File: config.mk
export PLATFORM = ihp-sg13g2
export DESIGN_NAME = ft_word_unpacker
export DESIGN_NICKNAME = d
export VERILOG_FILES = /design/src/rtl/ft_word_unpacker.sv
export SDC_FILE = /design/constraint.sdc
export NUM_CORES = 1
export LEC_CHECK = 0
export ABC_AREA = 1
export BUFFER_PORTS_ARGS = -buffer_cell sg13g2_buf_4
export CAP_MARGIN = 20
export CELL_PAD_IN_SITES_DETAIL_PLACEMENT = 1
export CELL_PAD_IN_SITES_GLOBAL_PLACEMENT = 1
export CORE_MARGIN = 20
export CORE_UTILIZATION = 45
export DETAILED_ROUTE_END_ITERATION = 16
export PLACE_DENSITY = 0.79
export SLEW_MARGIN = 20
export SYNTH_ARGS = -nofsm -noshare
export SYNTH_HDL_FRONTEND = slang
export SYNTH_SLANG_ARGS = --single-unit
File: constraint.sdc
create_clock -name sys_clk -period 5.2 [get_ports sys_clk]
set_input_delay 1.04 -clock sys_clk [delete_from_list [all_inputs] [get_ports sys_clk]]
set_output_delay 1.04 -clock sys_clk [all_outputs]
set_load 0.02 [all_outputs]
File: src/rtl/ft_word_unpacker.sv
// 32-to-16 bit width converter with a small skid buffer, halfword count limit and overflow flag.
// Optional checksum output enabled by defining UNPACK_CHECKSUM_EN.
module ft_word_unpacker #(
  parameter int unsigned DEPTH          = 4,
  parameter bit          LOW_HALF_FIRST = 1'b1,
  parameter int unsigned CNT_W          = 16
) (
  input  logic             sys_clk,
  input  logic             sys_nrst,
  input  logic             sync_clr,
  input  logic             start,
  input  logic [CNT_W-1:0] halfword_total,
  input  logic             in_valid,
  input  logic [31:0]      in_data,
  output logic             in_rdy,
  input  logic             fifo_full,
  output logic             fifo_wr_req,
  output logic [15:0]      fifo_wr_data,
  output logic             busy,
  output logic             done,
  output logic             overflow_err,
  output logic [CNT_W-1:0] halfword_cnt
`ifdef UNPACK_CHECKSUM_EN
  ,
  output logic [15:0]      checksum
`endif
);

  localparam int unsigned AW = $clog2(DEPTH);
  localparam logic [AW:0] FULL_OCC = (AW+1)'(DEPTH);

  typedef enum logic {S_IDLE, S_RUN} state_t;

  state_t           state, state_next;
  logic [31:0]      mem [DEPTH];
  logic [AW:0]      wr_ptr, rd_ptr, occ;
  logic [CNT_W-1:0] total_r;
  logic             phase;
  logic             push, wr_en, last_half, pop, start_run, start_zero, sel_high;
  logic [15:0]      half_data;

  assign occ    = wr_ptr - rd_ptr;
  assign busy   = (state == S_RUN);
  assign in_rdy = (state == S_RUN) && (occ < FULL_OCC);

  always_comb begin
    state_next = state;
    push       = in_valid && in_rdy;
    wr_en      = (state == S_RUN) && (occ != '0) && !fifo_full && (halfword_cnt != total_r);
    last_half  = wr_en && ((halfword_cnt + CNT_W'(1)) == total_r);
    // An odd total ends on a first half; the head word is popped with its second half unused.
    pop        = wr_en && (phase || last_half);
    start_run  = (state == S_IDLE) && start && (halfword_total != '0);
    start_zero = (state == S_IDLE) && start && (halfword_total == '0);
    sel_high   = LOW_HALF_FIRST ? phase : !phase;
    half_data  = sel_high ? mem[rd_ptr[AW-1:0]][31:16] : mem[rd_ptr[AW-1:0]][15:0];
    if (start_run) state_next = S_RUN;
    if (last_half) state_next = S_IDLE;
  end

  always_ff @(posedge sys_clk or negedge sys_nrst) begin
    if (!sys_nrst)     state <= S_IDLE;
    else if (sync_clr) state <= S_IDLE;
    else               state <= state_next;
  end

  always_ff @(posedge sys_clk) begin
    if (push) mem[wr_ptr[AW-1:0]] <= in_data;
  end

  always_ff @(posedge sys_clk or negedge sys_nrst) begin
    if (!sys_nrst) begin
      wr_ptr       <= '0;
      rd_ptr       <= '0;
      total_r      <= '0;
      phase        <= 1'b0;
      halfword_cnt <= '0;
      fifo_wr_req  <= 1'b0;
      fifo_wr_data <= '0;
      done         <= 1'b0;
      overflow_err <= 1'b0;
    end else if (sync_clr) begin
      wr_ptr       <= '0;
      rd_ptr       <= '0;
      total_r      <= '0;
      phase        <= 1'b0;
      halfword_cnt <= '0;
      fifo_wr_req  <= 1'b0;
      fifo_wr_data <= '0;
      done         <= 1'b0;
      overflow_err <= 1'b0;
    end else begin
      done        <= last_half || start_zero;
      fifo_wr_req <= wr_en;
      if (wr_en) begin
        fifo_wr_data <= half_data;
        halfword_cnt <= halfword_cnt + CNT_W'(1);
        phase        <= last_half ? 1'b0 : !phase;
      end
      if (start_run || start_zero) begin
        halfword_cnt <= '0;
        total_r      <= halfword_total;
        phase        <= 1'b0;
      end
      if (in_valid && !in_rdy) overflow_err <= 1'b1;
      // Leftover words are discarded once the transfer completes.
      if (last_half) begin
        wr_ptr <= '0;
        rd_ptr <= '0;
      end else begin
        if (push) wr_ptr <= wr_ptr + (AW+1)'(1);
        if (pop)  rd_ptr <= rd_ptr + (AW+1)'(1);
      end
    end
  end

`ifdef UNPACK_CHECKSUM_EN
  always_ff @(posedge sys_clk or negedge sys_nrst) begin
    if (!sys_nrst)                     checksum <= '0;
    else if (sync_clr)                 checksum <= '0;
    else if (start_run || start_zero)  checksum <= '0;
    else if (wr_en)                    checksum <= checksum + half_data;
  end
`endif

endmodule
==> parameters.txt, run 1 <==
Parameter                              Value

Setup path
  Worst Setup End Kind    flip-flop
  Worst stage delay on the critical path    0.30 ns
  Delay-heaviest family, CP    buffers and inverters
  Kind of critical path    flip-flop to flip-flop
  Number of buffer and inverter stages on the critical path    6
  Data required time of the critical path    5.44 ns
  Maximum fanout count along the critical path    8
  Worst-case register-to-register setup slack    2.73 ns
  Cell seen most often among critical-path stages    sg13g2_buf_1
  Critical path, cell by cell    inv_1 > o21ai_1 > nand2_1 > a21oi_1 > nand2_1 > nor2b_1 > nand3_1 > buf_1 > buf_1 > buf_1 > buf_1 > buf_1 > o21ai_1
  Data arrival time at the worst-slack endpoint    2.71 ns
  Startpoint kind of the worst setup timing path    flip-flop
  Worst path slowest cell    sg13g2_nand3_1

Floorplan
  Total die area    54080 um^2
  Floorplan die height    232.5 um
  Tap cell count    0
  Die X-Extent    232.5 um
  I/O pin count    91
  Starting Density    45.98%
  Core region area    36290 um^2
  Number of placement rows    50

Timing
  Worst clock skew    0.004888 ns
  Max-fanout violation count    1
  Time the final worst path needs with I/O delays and setup    2.468 ns
  Setup violators final    0
  Worst-margin pin slew    0.3097 ns
  Achievable frequency    0.4052 GHz
  Final number of hold-violating endpoints    0
  Setup slack after layout    2.732 ns
  Headroom to the max-slew limit    87.65%
  Final-layout setup total negative slack    0 ns
  Tightest hold margin    0.2850 ns
  Unrepaired setup endpoints after global routing    false
  Final period util    47.46%
  Max Transition Viols Final    0

Synthesis
  Synthesized area per cell    15.32 um^2
  Count of unique library cells instantiated by Yosys    31
  Leading post-synthesis cells by instance count    sg13g2_o21ai_1, sg13g2_dfrbpq_1, sg13g2_nand2_1
  Post-synthesis instance total    1089
  Flop and latch count out of synthesis    187
  Cell area after synthesis    16680 um^2
  Primary flip-flop cell chosen by synthesis mapping    sg13g2_dfrbpq_1
  Register area share after synthesis    54.91%
  Count leader, synth    sg13g2_o21ai_1
  Warning count from the yosys run    1
  Synth area leader    sg13g2_dfrbpq_1
  Synth top area share    54.91%
  Cell types with the largest area share after synthesis    sg13g2_dfrbpq_1, sg13g2_o21ai_1, sg13g2_nand2_1, sg13g2_a21oi_1, sg13g2_nand2b_1

Placed design
  Pre-CTS WS    2.499 ns
  DPL Wire Length    27.33 mm
  Final RePlAce weighted congestion    0.4889
  Count of input and output buffers    90

Route
  Metal3 layer wire length in the routed design    14.81 mm
  Total length of routed Metal4 wires    559 um
  Average vias per placed instance    5.533
  Vias post-DR    7685
  Top routing layer in use    Metal4
  Number of nets with antenna violations after detailed routing    0
  Routed wire length    35.53 mm
  Remaining routing DRC violations    0
  Wl on Metal2    20.15 mm
  Post-DR wirelength/cell    25.58 um
  Number of search-and-repair iterations in the first detailed-routing pass    4
  Number of DRC markers in iteration 0    308

Clocking
  H-tree levels    5
  Clock tree from TritonCTS    built
  Buffer count from post-CTS setup fixing    0
  Cells resized by post-CTS repair    0
  TritonCTS Buffers    49
  Root buffer cell    sg13g2_buf_8
  CTS clock-pin slew for the worst setup and hold paths    0.03 ns
  Clock insertion delay at the later pin of the skew report    0.38 ns
  Buffer depth of the longest clock path    3
  Hold-fix buffer count after cts    0
  Number of clock sinks    187

Final layout
  Share of post-route cells with drive strength above 1    10.66%
  Number of nets in the finished design    1440
  Footprint of the multi-input gates    6283 um^2
  Count of inserted antenna diode cells    0
  Area growth from synthesis to layout    23.10%
  Utilization after layout    56.60%
  Filler cell count    2478
  Sequential cell area    9161 um^2

Pwr
  Max IR drop VDD    4.207 mV
  Pwr Total    3.931 mW
  Share of total power in combinational logic    7.6%
  Power per standard cell area    191.4 nW/um^2
  Switching power total    0.6837 mW
  Static Leakage    965.0 nW
  Part of the total power dissipated in sequential elements    57.4%
  Cell internal power dissipation    3.246 mW
  Net switching fraction of the power    17.39%
  Part of the power in the clock network    35.0%

Run status
  Run status    complete, but fails checks
  Violations in the final reports    max-fanout violations

Worst hold path
  Classification of the worst-slack hold path    flip-flop to flip-flop

Global routing
  Initial antenna violation count    0
  Wire length of the first global-routing pass    56.15 mm
  Vias in the first global route    8322
  Overall overflow remaining after global route    0
  Maximum number of pins on one net before global-route repair    17
  Global-route total usage across every layer    8.783%

Job
  Reported max-cap violation count    0
power by group through the flow:
stage                     Sequential [mW]  Combinational [mW]  Clock [mW]
after floorplan                      2.25               0.208           0
after global placement               2.27               0.282           0
after detailed placement             2.28               0.296           0
after CTS                            2.26               0.299        1.39
after global routing                 2.27               0.337        1.45
final                                2.26               0.299        1.37
logic make-up after synthesis:
family | count (synthesis) | synth area share (%)
other | 1 | 0.04350
and+or+nand+nor | 420 | 20.39
DFF | 187 | 54.91
buffers and inverters | 180 | 7.384
AOI/OAI and AO/OA | 276 | 15.10
xor gates and xnor gates | 25 | 2.175
metrics by stage:
step                area (um^2)  std cells
global route              20540       1389
finish                    20540       1389
CTS                       20540       1389
detailed placement        19010       1335
floorplan                 17610       1216
global placement          19010       1335
layer usage:
layer	track usage, %	vias up
Metal2	22.42	3464
Metal5	0	-
Metal3	13.46	69
Metal4	0.2575	0
Metal1	-	4152
worst paths after layout:
| check | startpoint | end | cells past startpoint |
|---|---|---|---|
| worst max register to register | rd_ptr[0] | mem[3][7] | 13 |
| worst max-delay path | rd_ptr[0] | mem[3][7] | 13 |
| worst min register to register | mem[0][21] | mem[0][21] | 2 |
| min in group asynchronous | sys_nrst | halfword_cnt[10] | 1 |
| max in group asynchronous | sys_nrst | wr_ptr[0] | 6 |
| worst min-delay path | mem[0][21] | mem[0][21] | 2 |
worst min-delay path, cell delays in order (launching register included):
cell and delay, ns:
sg13g2_dfrbpq_1 0.17, sg13g2_nand2_1 0.04, sg13g2_o21ai_1 0.04
cells in the final DEF, fill, tap and decap left out, drive strengths merged:
cell type / Yosys / routed
tiehi: 1 / 128
nor2: 60 / 60
buf: 68 / 236
nand2b: 67 / 67
a221oi: 1 / 1
nand4: 2 / 2
nand3: 64 / 64
nor2b: 8 / 8
nor3: 26 / 26
nor4: 4 / 4
and3: 1 / 1
a21o: 1 / 1
o21ai: 197 / 197
nand2: 185 / 185
inv: 112 / 117
or2: 1 / 1
xnor2: 16 / 16
dfrbpq: 187 / 187
a21oi: 77 / 77
and2: 2 / 2
xor2: 9 / 9
cell type report:
class                   count  area share, %
repair buffers            187          9.789
multi-input cells         721          30.59
tie cells                 128          4.523
inverters                 112          3.030
flip-flops and latches    187          44.61
clock inverters             5         0.1325
clock buffers              49          7.324
sequential cells by signal, indices dropped and copies added (netlist names):
| name | count |
|---|---|
| mem | 128 |
| fifo_wr_data | 16 |
| wr_ptr | 3 |
| done | 1 |
| fifo_wr_req | 1 |
| phase | 1 |
| halfword_cnt | 16 |
| busy | 1 |
| total_r | 16 |
| overflow_err | 1 |
| rd_ptr | 3 |
No activity file was read; power rests on OpenSTA's default activity.
==> inputs of run 2 (changes only) <==
--- a/config.mk
+++ b/config.mk
@@ -5,7 +5,7 @@
 export SDC_FILE = /design/constraint.sdc
 export NUM_CORES = 1
 export LEC_CHECK = 0
-export ABC_AREA = 1
+export ABC_AREA = 0
 export BUFFER_PORTS_ARGS = -buffer_cell sg13g2_buf_4
 export CAP_MARGIN = 20
 export CELL_PAD_IN_SITES_DETAIL_PLACEMENT = 1
@@ -13,7 +13,7 @@
 export CORE_MARGIN = 20
 export CORE_UTILIZATION = 45
 export DETAILED_ROUTE_END_ITERATION = 16
-export PLACE_DENSITY = 0.79
+export PLACE_DENSITY = 0.75
 export SLEW_MARGIN = 20
 export SYNTH_ARGS = -nofsm -noshare
 export SYNTH_HDL_FRONTEND = slang
==> constraint.sdc (replaced) <==
create_clock -name sys_clk -period 2.4 [get_ports sys_clk]
set_input_delay 0.48 -clock sys_clk [delete_from_list [all_inputs] [get_ports sys_clk]]
set_output_delay 0.48 -clock sys_clk [all_outputs]
set_load 0.02 [all_outputs]
==> run 2 against run 1 <==
Hold slack got worse by 0.0018 ns. Via count fell by 23%. The flow still finishes with violations (max-fanout violations). Synthesized cell count fell by 33%. Largest cell class unchanged. Sequential share of layout area rose by 0.68 points. Fmax rose by 26%. Final cell count fell by 27%. Combinational power rose by 87%. Die area fell by 0.73%. Flip-flop and latch count did not move. Cell area fell by 1.5%.
==> parameters.txt, run 2 <==
Parameter                              Value

Run status
  Run status    complete, but fails checks (unchanged)
  Violations in the final reports    max-fanout violations (unchanged)

Timing
  Final period util    81.38% (was 47.46%)
  Unrepaired setup endpoints after global routing    false (unchanged)
  Max Transition Viols Final    0 (unchanged)
  Achievable frequency    0.5120 GHz (was 0.4052 GHz)
  Headroom to the max-slew limit    80.25% (was 87.65%)
  Setup violators final    0 (unchanged)
  Final number of hold-violating endpoints    0 (unchanged)
  Setup slack after layout    0.4470 ns (was 2.732 ns)
  Final-layout setup total negative slack    0 ns (unchanged)
  Worst clock skew    0.004634 ns (was 0.004888 ns)
  Worst-margin pin slew    0.4953 ns (was 0.3097 ns)
  Time the final worst path needs with I/O delays and setup    1.953 ns (was 2.468 ns)
  Tightest hold margin    0.2833 ns (was 0.2850 ns)
  Max-fanout violation count    1 (unchanged)

Global routing
  Global-route total usage across every layer    7.728% (was 8.783%)
  Metal4 track demand over resource    0% (was 0.2575%)
  Highest-utilization routing layer at the global route stage    Metal2 (unchanged)
  Wire length of the first global-routing pass    47.96 mm (was 56.15 mm)
  Overall overflow remaining after global route    0 (unchanged)
  Global-route track usage on Metal3    12.69% (was 13.46%)
  Maximum number of pins on one net before global-route repair    17 (unchanged)
  Vias in the first global route    6752 (was 8322)
  Initial antenna violation count    0 (unchanged)
  Grt Metal2 use    18.88% (was 22.42%)

Route
  Average vias per placed instance    5.848 (was 5.533)
  Number of search-and-repair iterations in the first detailed-routing pass    4 (unchanged)
  Remaining routing DRC violations    0 (unchanged)
  Routed wire length    31.10 mm (was 35.53 mm)
  Post-DR wirelength/cell    30.61 um (was 25.58 um)
  Number of DRC markers in iteration 0    169 (was 308)
  Number of nets with antenna violations after detailed routing    0 (unchanged)
  Vias post-DR    5942 (was 7685)

Setup path
  Delay-heaviest family, CP    simple AND/OR/NAND/NOR gates (was buffers and inverters)
  Number of buffer and inverter stages on the critical path    1 (was 6)
  Worst Setup End Kind    flip-flop (unchanged)
  Startpoint kind of the worst setup timing path    flip-flop (unchanged)
  Worst path slowest cell    sg13g2_nor2b_1 (was sg13g2_nand3_1)
  Critical path, cell by cell    nand3b_1 > a22oi_1 > xor2_1 > and2_1 > and3_1 > nor2b_1 > buf_4 > mux2_1 (was inv_1 > o21ai_1 > nand2_1 > a21oi_1 > nand2_1 > nor2b_1 > nand3_1 > buf_1 > buf_1 > buf_1 > buf_1 > buf_1 > o21ai_1)
  Worst stage delay on the critical path    0.43 ns (was 0.30 ns)
  Data required time of the critical path    2.65 ns (was 5.44 ns)
  Kind of critical path    flip-flop to flip-flop (unchanged)
  Maximum fanout count along the critical path    8 (unchanged)
  Data arrival time at the worst-slack endpoint    2.21 ns (was 2.71 ns)

Pwr
  Max IR drop VDD    4.388 mV (was 4.207 mV)
  Share of total power in combinational logic    6.7% (was 7.6%)
  Part of the total power dissipated in sequential elements    58.0% (was 57.4%)
  Switching power total    1.301 mW (was 0.6837 mW)
  Net switching fraction of the power    15.63% (was 17.39%)
  Power per standard cell area    411.5 nW/um^2 (was 191.4 nW/um^2)
  Part of the power in the clock network    35.3% (was 35.0%)
  Pwr Total    8.323 mW (was 3.931 mW)
  Static Leakage    1048 nW (was 965.0 nW)
  Cell internal power dissipation    7.021 mW (was 3.246 mW)

Clocking
  H-tree levels    5 (unchanged)
  Root buffer cell    sg13g2_buf_8 (unchanged)
  TritonCTS Buffers    49 (unchanged)
  CTS clock-pin slew for the worst setup and hold paths    0.03 ns (about the same)
  Buffer depth of the longest clock path    3 (unchanged)
  Clock tree from TritonCTS    built (unchanged)
  Number of clock sinks    187 (unchanged)
  Buffer count from post-CTS setup fixing    0 (unchanged)
  Hold-fix buffer count after cts    0 (unchanged)
  Cells resized by post-CTS repair    0 (unchanged)
  Clock insertion delay at the later pin of the skew report    0.37 ns (was 0.38 ns)

Final layout
  Share of post-route cells with drive strength above 1    15.94% (was 10.66%)
  Number of nets in the finished design    1067 (was 1440)
  Area growth from synthesis to layout    22.32% (was 23.10%)
  Count of inserted antenna diode cells    0 (unchanged)
  Leading cell type in the layout, fill and taps excluded    sg13g2_dfrbpq_1 (was sg13g2_o21ai_1)
  Most frequent cells in the layout    sg13g2_dfrbpq_1, sg13g2_mux2_1, sg13g2_tiehi (was sg13g2_o21ai_1, sg13g2_dfrbpq_1, sg13g2_nand2_1)
  Sequential cell area    9161 um^2 (unchanged)
  Filler cell count    2175 (was 2478)
  Flip-flop count of the largest register, all copies and words added    128 (unchanged)
  Footprint of the multi-input gates    6643 um^2 (was 6283 um^2)

Synthesis
  Count of unique library cells instantiated by Yosys    35 (was 31)
  Primary flip-flop cell chosen by synthesis mapping    sg13g2_dfrbpq_1 (unchanged)
  Post-synthesis instance total    731 (was 1089)
  Cell area after synthesis    16540 um^2 (was 16680 um^2)
  Dominant combinational cell family by area after synthesis    multiplexers (was simple AND/OR/NAND/NOR gates)
  Synth top area share    55.40% (was 54.91%)
  Compound-Gate Fraction of Synth Area    4.202% (was 15.10%)
  Post-synthesis mux area share    22.08% (was 0%)
  Xor-xnor portion of the synthesized cell area    3.423% (was 2.175%)
  Cell types with the largest area share after synthesis    sg13g2_dfrbpq_1, sg13g2_mux2_1, sg13g2_mux4_1, sg13g2_nand2_1, sg13g2_a21oi_1 (was sg13g2_dfrbpq_1, sg13g2_o21ai_1, sg13g2_nand2_1, sg13g2_a21oi_1, sg13g2_nand2b_1)
  Simple-Gate Fraction of Synth Area    10.47% (was 20.39%)
  Register area share after synthesis    55.40% (was 54.91%)
  Flop and latch count out of synthesis    187 (unchanged)
  Synthesized area per cell    22.62 um^2 (was 15.32 um^2)
  Count leader, synth    sg13g2_dfrbpq_1 (was sg13g2_o21ai_1)
  Synth area leader    sg13g2_dfrbpq_1 (unchanged)
  Leading post-synthesis cells by instance count    sg13g2_dfrbpq_1, sg13g2_mux2_1, sg13g2_nand2_1 (was sg13g2_o21ai_1, sg13g2_dfrbpq_1, sg13g2_nand2_1)
  Warning count from the yosys run    1 (unchanged)

Floorplan
  Floorplan die height    231.7 um (was 232.5 um)
  I/O pin count    91 (unchanged)
  Total die area    53680 um^2 (was 54080 um^2)
  Die X-Extent    231.7 um (was 232.5 um)
  Tap cell count    0 (unchanged)
  Starting Density    45.68% (was 45.98%)
  Core region area    36200 um^2 (was 36290 um^2)
  Number of placement rows    50 (unchanged)

Placed design
  DPL Wire Length    23.53 mm (was 27.33 mm)
  Final RePlAce weighted congestion    0.5080 (was 0.4889)
  Count of input and output buffers    90 (unchanged)
  Pre-CTS WS    0.4700 ns (was 2.499 ns)

Job
  Reported max-cap violation count    0 (unchanged)

Worst hold path
  Classification of the worst-slack hold path    primary input to flip-flop (was flip-flop to flip-flop)
-- run 2: cell count changes after synthesis, sizes merged, moves of 33 or more --
cell / previous run / this run
nand2: 185 / 60
o21ai: 197 / 26
a21oi: 77 / 44
mux2: 0 / 134
inv: 112 / 9
nand3: 64 / 9
nand2b: 67 / 9
-- run 2: kinds of logic after synthesis --
group	Yosys count
compound gates	75
xor+xnor	39
buf+inv	68
flops	187
mux	166
other cells	1
simple gates	195
-- run 2: through the flow --
| step | area, um^2 | utilization, % | std cells |
|---|---|---|---|
| after floorplan | 17460 | - | 858 |
| after global placement | 18700 | 51.65 | 962 |
| after detailed placement | 18700 | 51.65 | 962 |
| after CTS | 20230 | 55.88 | 1016 |
| after global routing | 20230 | 55.88 | 1016 |
| final | 20230 | 55.88 | 1016 |
-- run 2: final cells by class --
class	instances	area share, %
Clock buffer	49	7.436
Clock inverter	5	0.1346
Timing Repair Buffer	163	9.464
Sequential cell	187	45.29
Multi-Input combinational cell	475	32.84
Inverter	9	0.2422
Tie cell	128	4.593
-- run 2: final timing paths --
| check | from | endpoint | slack, ns | depth (start not counted) |
|---|---|---|---|---|
| worst min register to register | total_r[15] | total_r[15] | 0.31 | 2 |
| worst max-delay path | rd_ptr[1] | mem[1][18] | 0.45 | 8 |
| worst max register to register | rd_ptr[1] | mem[1][18] | 0.45 | 8 |
| worst min-delay path | halfword_total[15] | total_r[15] | 0.28 | 3 |
| min in group asynchronous | sys_nrst | halfword_cnt[3] | 0.33 | 1 |
| max in group asynchronous | sys_nrst | fifo_wr_data[1] | 1.42 | 4 |
-- run 2: tightest hold or removal path: stages --
cell            delay (ns)
sg13g2_buf_4          0.06
sg13g2_nand2_1        0.03
sg13g2_a21oi_1        0.05
-- run 2: power by group through the flow --
stage | Sequential (mW) | Clock (mW) | Combinational [mW]
2_1_floorplan | 4.81 | 0 | 0.395
3_3_place_gp | 4.86 | 0 | 0.546
3_5_place_dp | 4.86 | 0 | 0.557
4_1_cts | 4.83 | 2.98 | 0.563
5_1_grt | 4.86 | 3.11 | 0.616
6_report | 4.82 | 2.94 | 0.559
-- run 2: routing by layer --
metal / part of all wire (%) / routed length, um
Metal2: 54 / 16730
Metal3: 46 / 14160
Metal4: 0.69 / 215
Metal5: 0 / 0
==> inputs of run 3 (changes only) <==
==> constraint.sdc (replaced) <==
create_clock -name sys_clk -period 1.85 [get_ports sys_clk]
set_input_delay 0.37 -clock sys_clk [delete_from_list [all_inputs] [get_ports sys_clk]]
set_output_delay 0.37 -clock sys_clk [all_outputs]
set_load 0.02 [all_outputs]
==> run 3 against run 2 <==
The run still ends with max-fanout violations unresolved. Sequential share of layout area shrank 0.16 points. Count of clock-buffer cells in the layout is the same. Setup slack lost 0.34 ns. Routed wire length grew 2.4%. Hold slack lost 0.13 ns. Utilization grew 0.20 points. Sequential power grew 30%. Combinational power grew 30%. First-iteration DRC count grew 5.3%. Critical path type unchanged. Highest routed layer is now Metal5.
==> parameters.txt, run 3 (synthesized netlist as in run 2, its figures left out) <==
Parameter                              Value

Timing
  Unrepaired setup endpoints after global routing    false (unchanged)
  Final number of hold-violating endpoints    0 (unchanged)
  Worst-margin pin slew    0.3355 ns (was 0.4953 ns)
  Worst clock skew    0.003696 ns (was 0.004634 ns)
  Setup violators final    0 (unchanged)
  Max-fanout violation count    1 (unchanged)
  Achievable frequency    0.5726 GHz (was 0.5120 GHz)
  Final period util    94.40% (was 81.38%)
  Headroom to the max-slew limit    86.62% (was 80.25%)
  Final-layout setup total negative slack    0 ns (unchanged)
  Time the final worst path needs with I/O delays and setup    1.746 ns (was 1.953 ns)
  Max Transition Viols Final    0 (unchanged)
  Setup slack after layout    0.1036 ns (was 0.4470 ns)

Clocking
  Clock tree from TritonCTS    built (unchanged)
  TritonCTS Buffers    49 (unchanged)
  Root buffer cell    sg13g2_buf_8 (unchanged)
  Buffer depth of the longest clock path    3 (unchanged)
  Number of clock sinks    187 (unchanged)
  Clock insertion delay at the later pin of the skew report    0.37 ns (about the same)
  Hold-fix buffer count after cts    0 (unchanged)
  CTS clock-pin slew for the worst setup and hold paths    0.03 ns (about the same)
  H-tree levels    5 (unchanged)

Final layout
  Most frequent cells in the layout    sg13g2_dfrbpq_1, sg13g2_mux2_1, sg13g2_tiehi (unchanged)
  Count of inserted antenna diode cells    0 (unchanged)
  Flip-flop count of the largest register, all copies and words added    128 (unchanged)
  Footprint of the multi-input gates    6648 um^2 (was 6643 um^2)
  Area growth from synthesis to layout    22.75% (was 22.32%)
  Leading cell type in the layout, fill and taps excluded    sg13g2_dfrbpq_1 (unchanged)
  Share of post-route cells with drive strength above 1    16.54% (was 15.94%)
  Sequential cell area    9161 um^2 (unchanged)
  Post-route cell area    20300 um^2 (was 20230 um^2)
  Filler cell count    2184 (was 2175)
  Number of nets in the finished design    1079 (was 1067)

Floorplan
  I/O pin count    91 (unchanged)
  Core region area    36200 um^2 (unchanged)
  Floorplan die height    231.7 um (unchanged)
  Total die area    53680 um^2 (unchanged)
  Starting Density    45.68% (unchanged)
  Tap cell count    0 (unchanged)
  Number of placement rows    50 (unchanged)
  Die X-Extent    231.7 um (unchanged)

Route
  Remaining routing DRC violations    0 (unchanged)
  Vias post-DR    6085 (was 5942)
  Routed wire length    31.84 mm (was 31.10 mm)
  Number of search-and-repair iterations in the first detailed-routing pass    4 (unchanged)
  Number of DRC markers in iteration 0    178 (was 169)
  Average vias per placed instance    5.919 (was 5.848)
  Number of nets with antenna violations after detailed routing    0 (unchanged)
  Post-DR wirelength/cell    30.98 um (was 30.61 um)

Setup path
  Data required time of the critical path    2.10 ns (was 2.65 ns)
  Worst-case register-to-register setup slack    0.10 ns (was 0.45 ns)
  Maximum fanout count along the critical path    7 (was 8)
  Delay-heaviest family, CP    simple AND/OR/NAND/NOR gates (unchanged)
  Critical path, cell by cell    and4_1 > and2_2 > nand4_1 > mux2_1 > or4_1 > o21ai_1 > buf_2 > nor2_2 (was nand3b_1 > a22oi_1 > xor2_1 > and2_1 > and3_1 > nor2b_1 > buf_4 > mux2_1)
  Kind of critical path    flip-flop to flip-flop (unchanged)
  Worst Setup End Kind    flip-flop (unchanged)
  Worst stage delay on the critical path    0.30 ns (was 0.43 ns)
  Number of buffer and inverter stages on the critical path    1 (unchanged)
  Startpoint kind of the worst setup timing path    flip-flop (unchanged)
  Critical R2R Launch    halfword_cnt[3] (was rd_ptr[1])
  Data arrival time at the worst-slack endpoint    2.00 ns (was 2.21 ns)
  Worst path slowest cell    sg13g2_and4_1 (was sg13g2_nor2b_1)
  Worst Setup SP    halfword_cnt[3] (was rd_ptr[1])

Worst hold path
  Classification of the worst-slack hold path    primary input to flip-flop (unchanged)
  Min-Delay Startpoint    sync_clr (was halfword_total[15])

Run status
  Violations in the final reports    max-fanout violations (unchanged)
  Run status    complete, but fails checks (unchanged)

Job
  Reported max-cap violation count    0 (unchanged)

Placed design
  Final RePlAce weighted congestion    0.5129 (was 0.5080)
  Pre-CTS WS    0.1197 ns (was 0.4700 ns)
  DPL Wire Length    24.26 mm (was 23.53 mm)
  Area after detailed placement    18760 um^2 (was 18700 um^2)
  Count of input and output buffers    90 (unchanged)

Pwr
  Static Leakage    1040 nW (was 1048 nW)
  Max IR drop VDD    5.487 mV (was 4.388 mV)
  Power per standard cell area    533.6 nW/um^2 (was 411.5 nW/um^2)

Global routing
  Maximum number of pins on one net before global-route repair    17 (unchanged)
  Vias in the first global route    6834 (was 6752)
  Initial antenna violation count    0 (unchanged)
  Overall overflow remaining after global route    0 (unchanged)
  Global-route total usage across every layer    7.922% (was 7.728%)
  Wire length of the first global-routing pass    49.16 mm (was 47.96 mm)
==> run 3: cell types whose count changed in the layout (fill, tap and decap cells not counted), sizes merged <==
cell,before,now
buf,212,224
==> run 3: through the flow <==
| step | hold WS, ns | cells | power [mW] | utilization, % |
|---|---|---|---|---|
| 3_5_place_dp | 0.2842 | 974 | 7.033 | 51.82 |
| 5_1_grt | 0.1329 | 1028 | 11.15 | 56.08 |
| 3_3_place_gp | 0.2794 | 974 | 7.004 | 51.82 |
| 4_1_cts | 0.1378 | 1028 | 10.88 | 56.06 |
| 6_report | 0.1545 | 1028 | 10.83 | 56.08 |
| 2_1_floorplan | 0.2835 | 858 | 6.752 | - |
==> run 3: path summary, 6_finish.rpt <==
check                                       end  cells past startpoint
worst max-delay path                  rd_ptr[2]                      8
worst min-delay path                 total_r[1]                      2
worst max register to register        rd_ptr[2]                      8
worst min register to register     overflow_err                      2
max in group asynchronous           total_r[11]                      3
min in group asynchronous       halfword_cnt[1]                      1
==> run 3: routing by layer <==
metal	up-vias	routed length (um)	track usage, %
Metal1	3221	-	-
Metal2	2830	17540	19.95
Metal3	32	14050	12.54
Metal4	2	252	0
Metal5	-	4	0
==> run 3: what timing repair did <==
action	in CTS	in global routing
setup endpoints to repair	0	3
resized for setup	0	2
setup buffers	0	0
==> run 3: area by class of cell <==
class,instances,share of cell area (%)
sequential,187,45.13
multi-input combinational,475,32.75
timing repair buffer,175,9.752
clock buffer,49,7.410
tie,128,4.577
inverter,9,0.2414
clock inverter,5,0.1341
==> run 3: where the power goes <==
group | switching, mW | internal (mW) | total, mW
registers | 0.174 | 6.09 | 6.26
logic | 0.279 | 0.449 | 0.729
clock network | 1.27 | 2.57 | 3.84
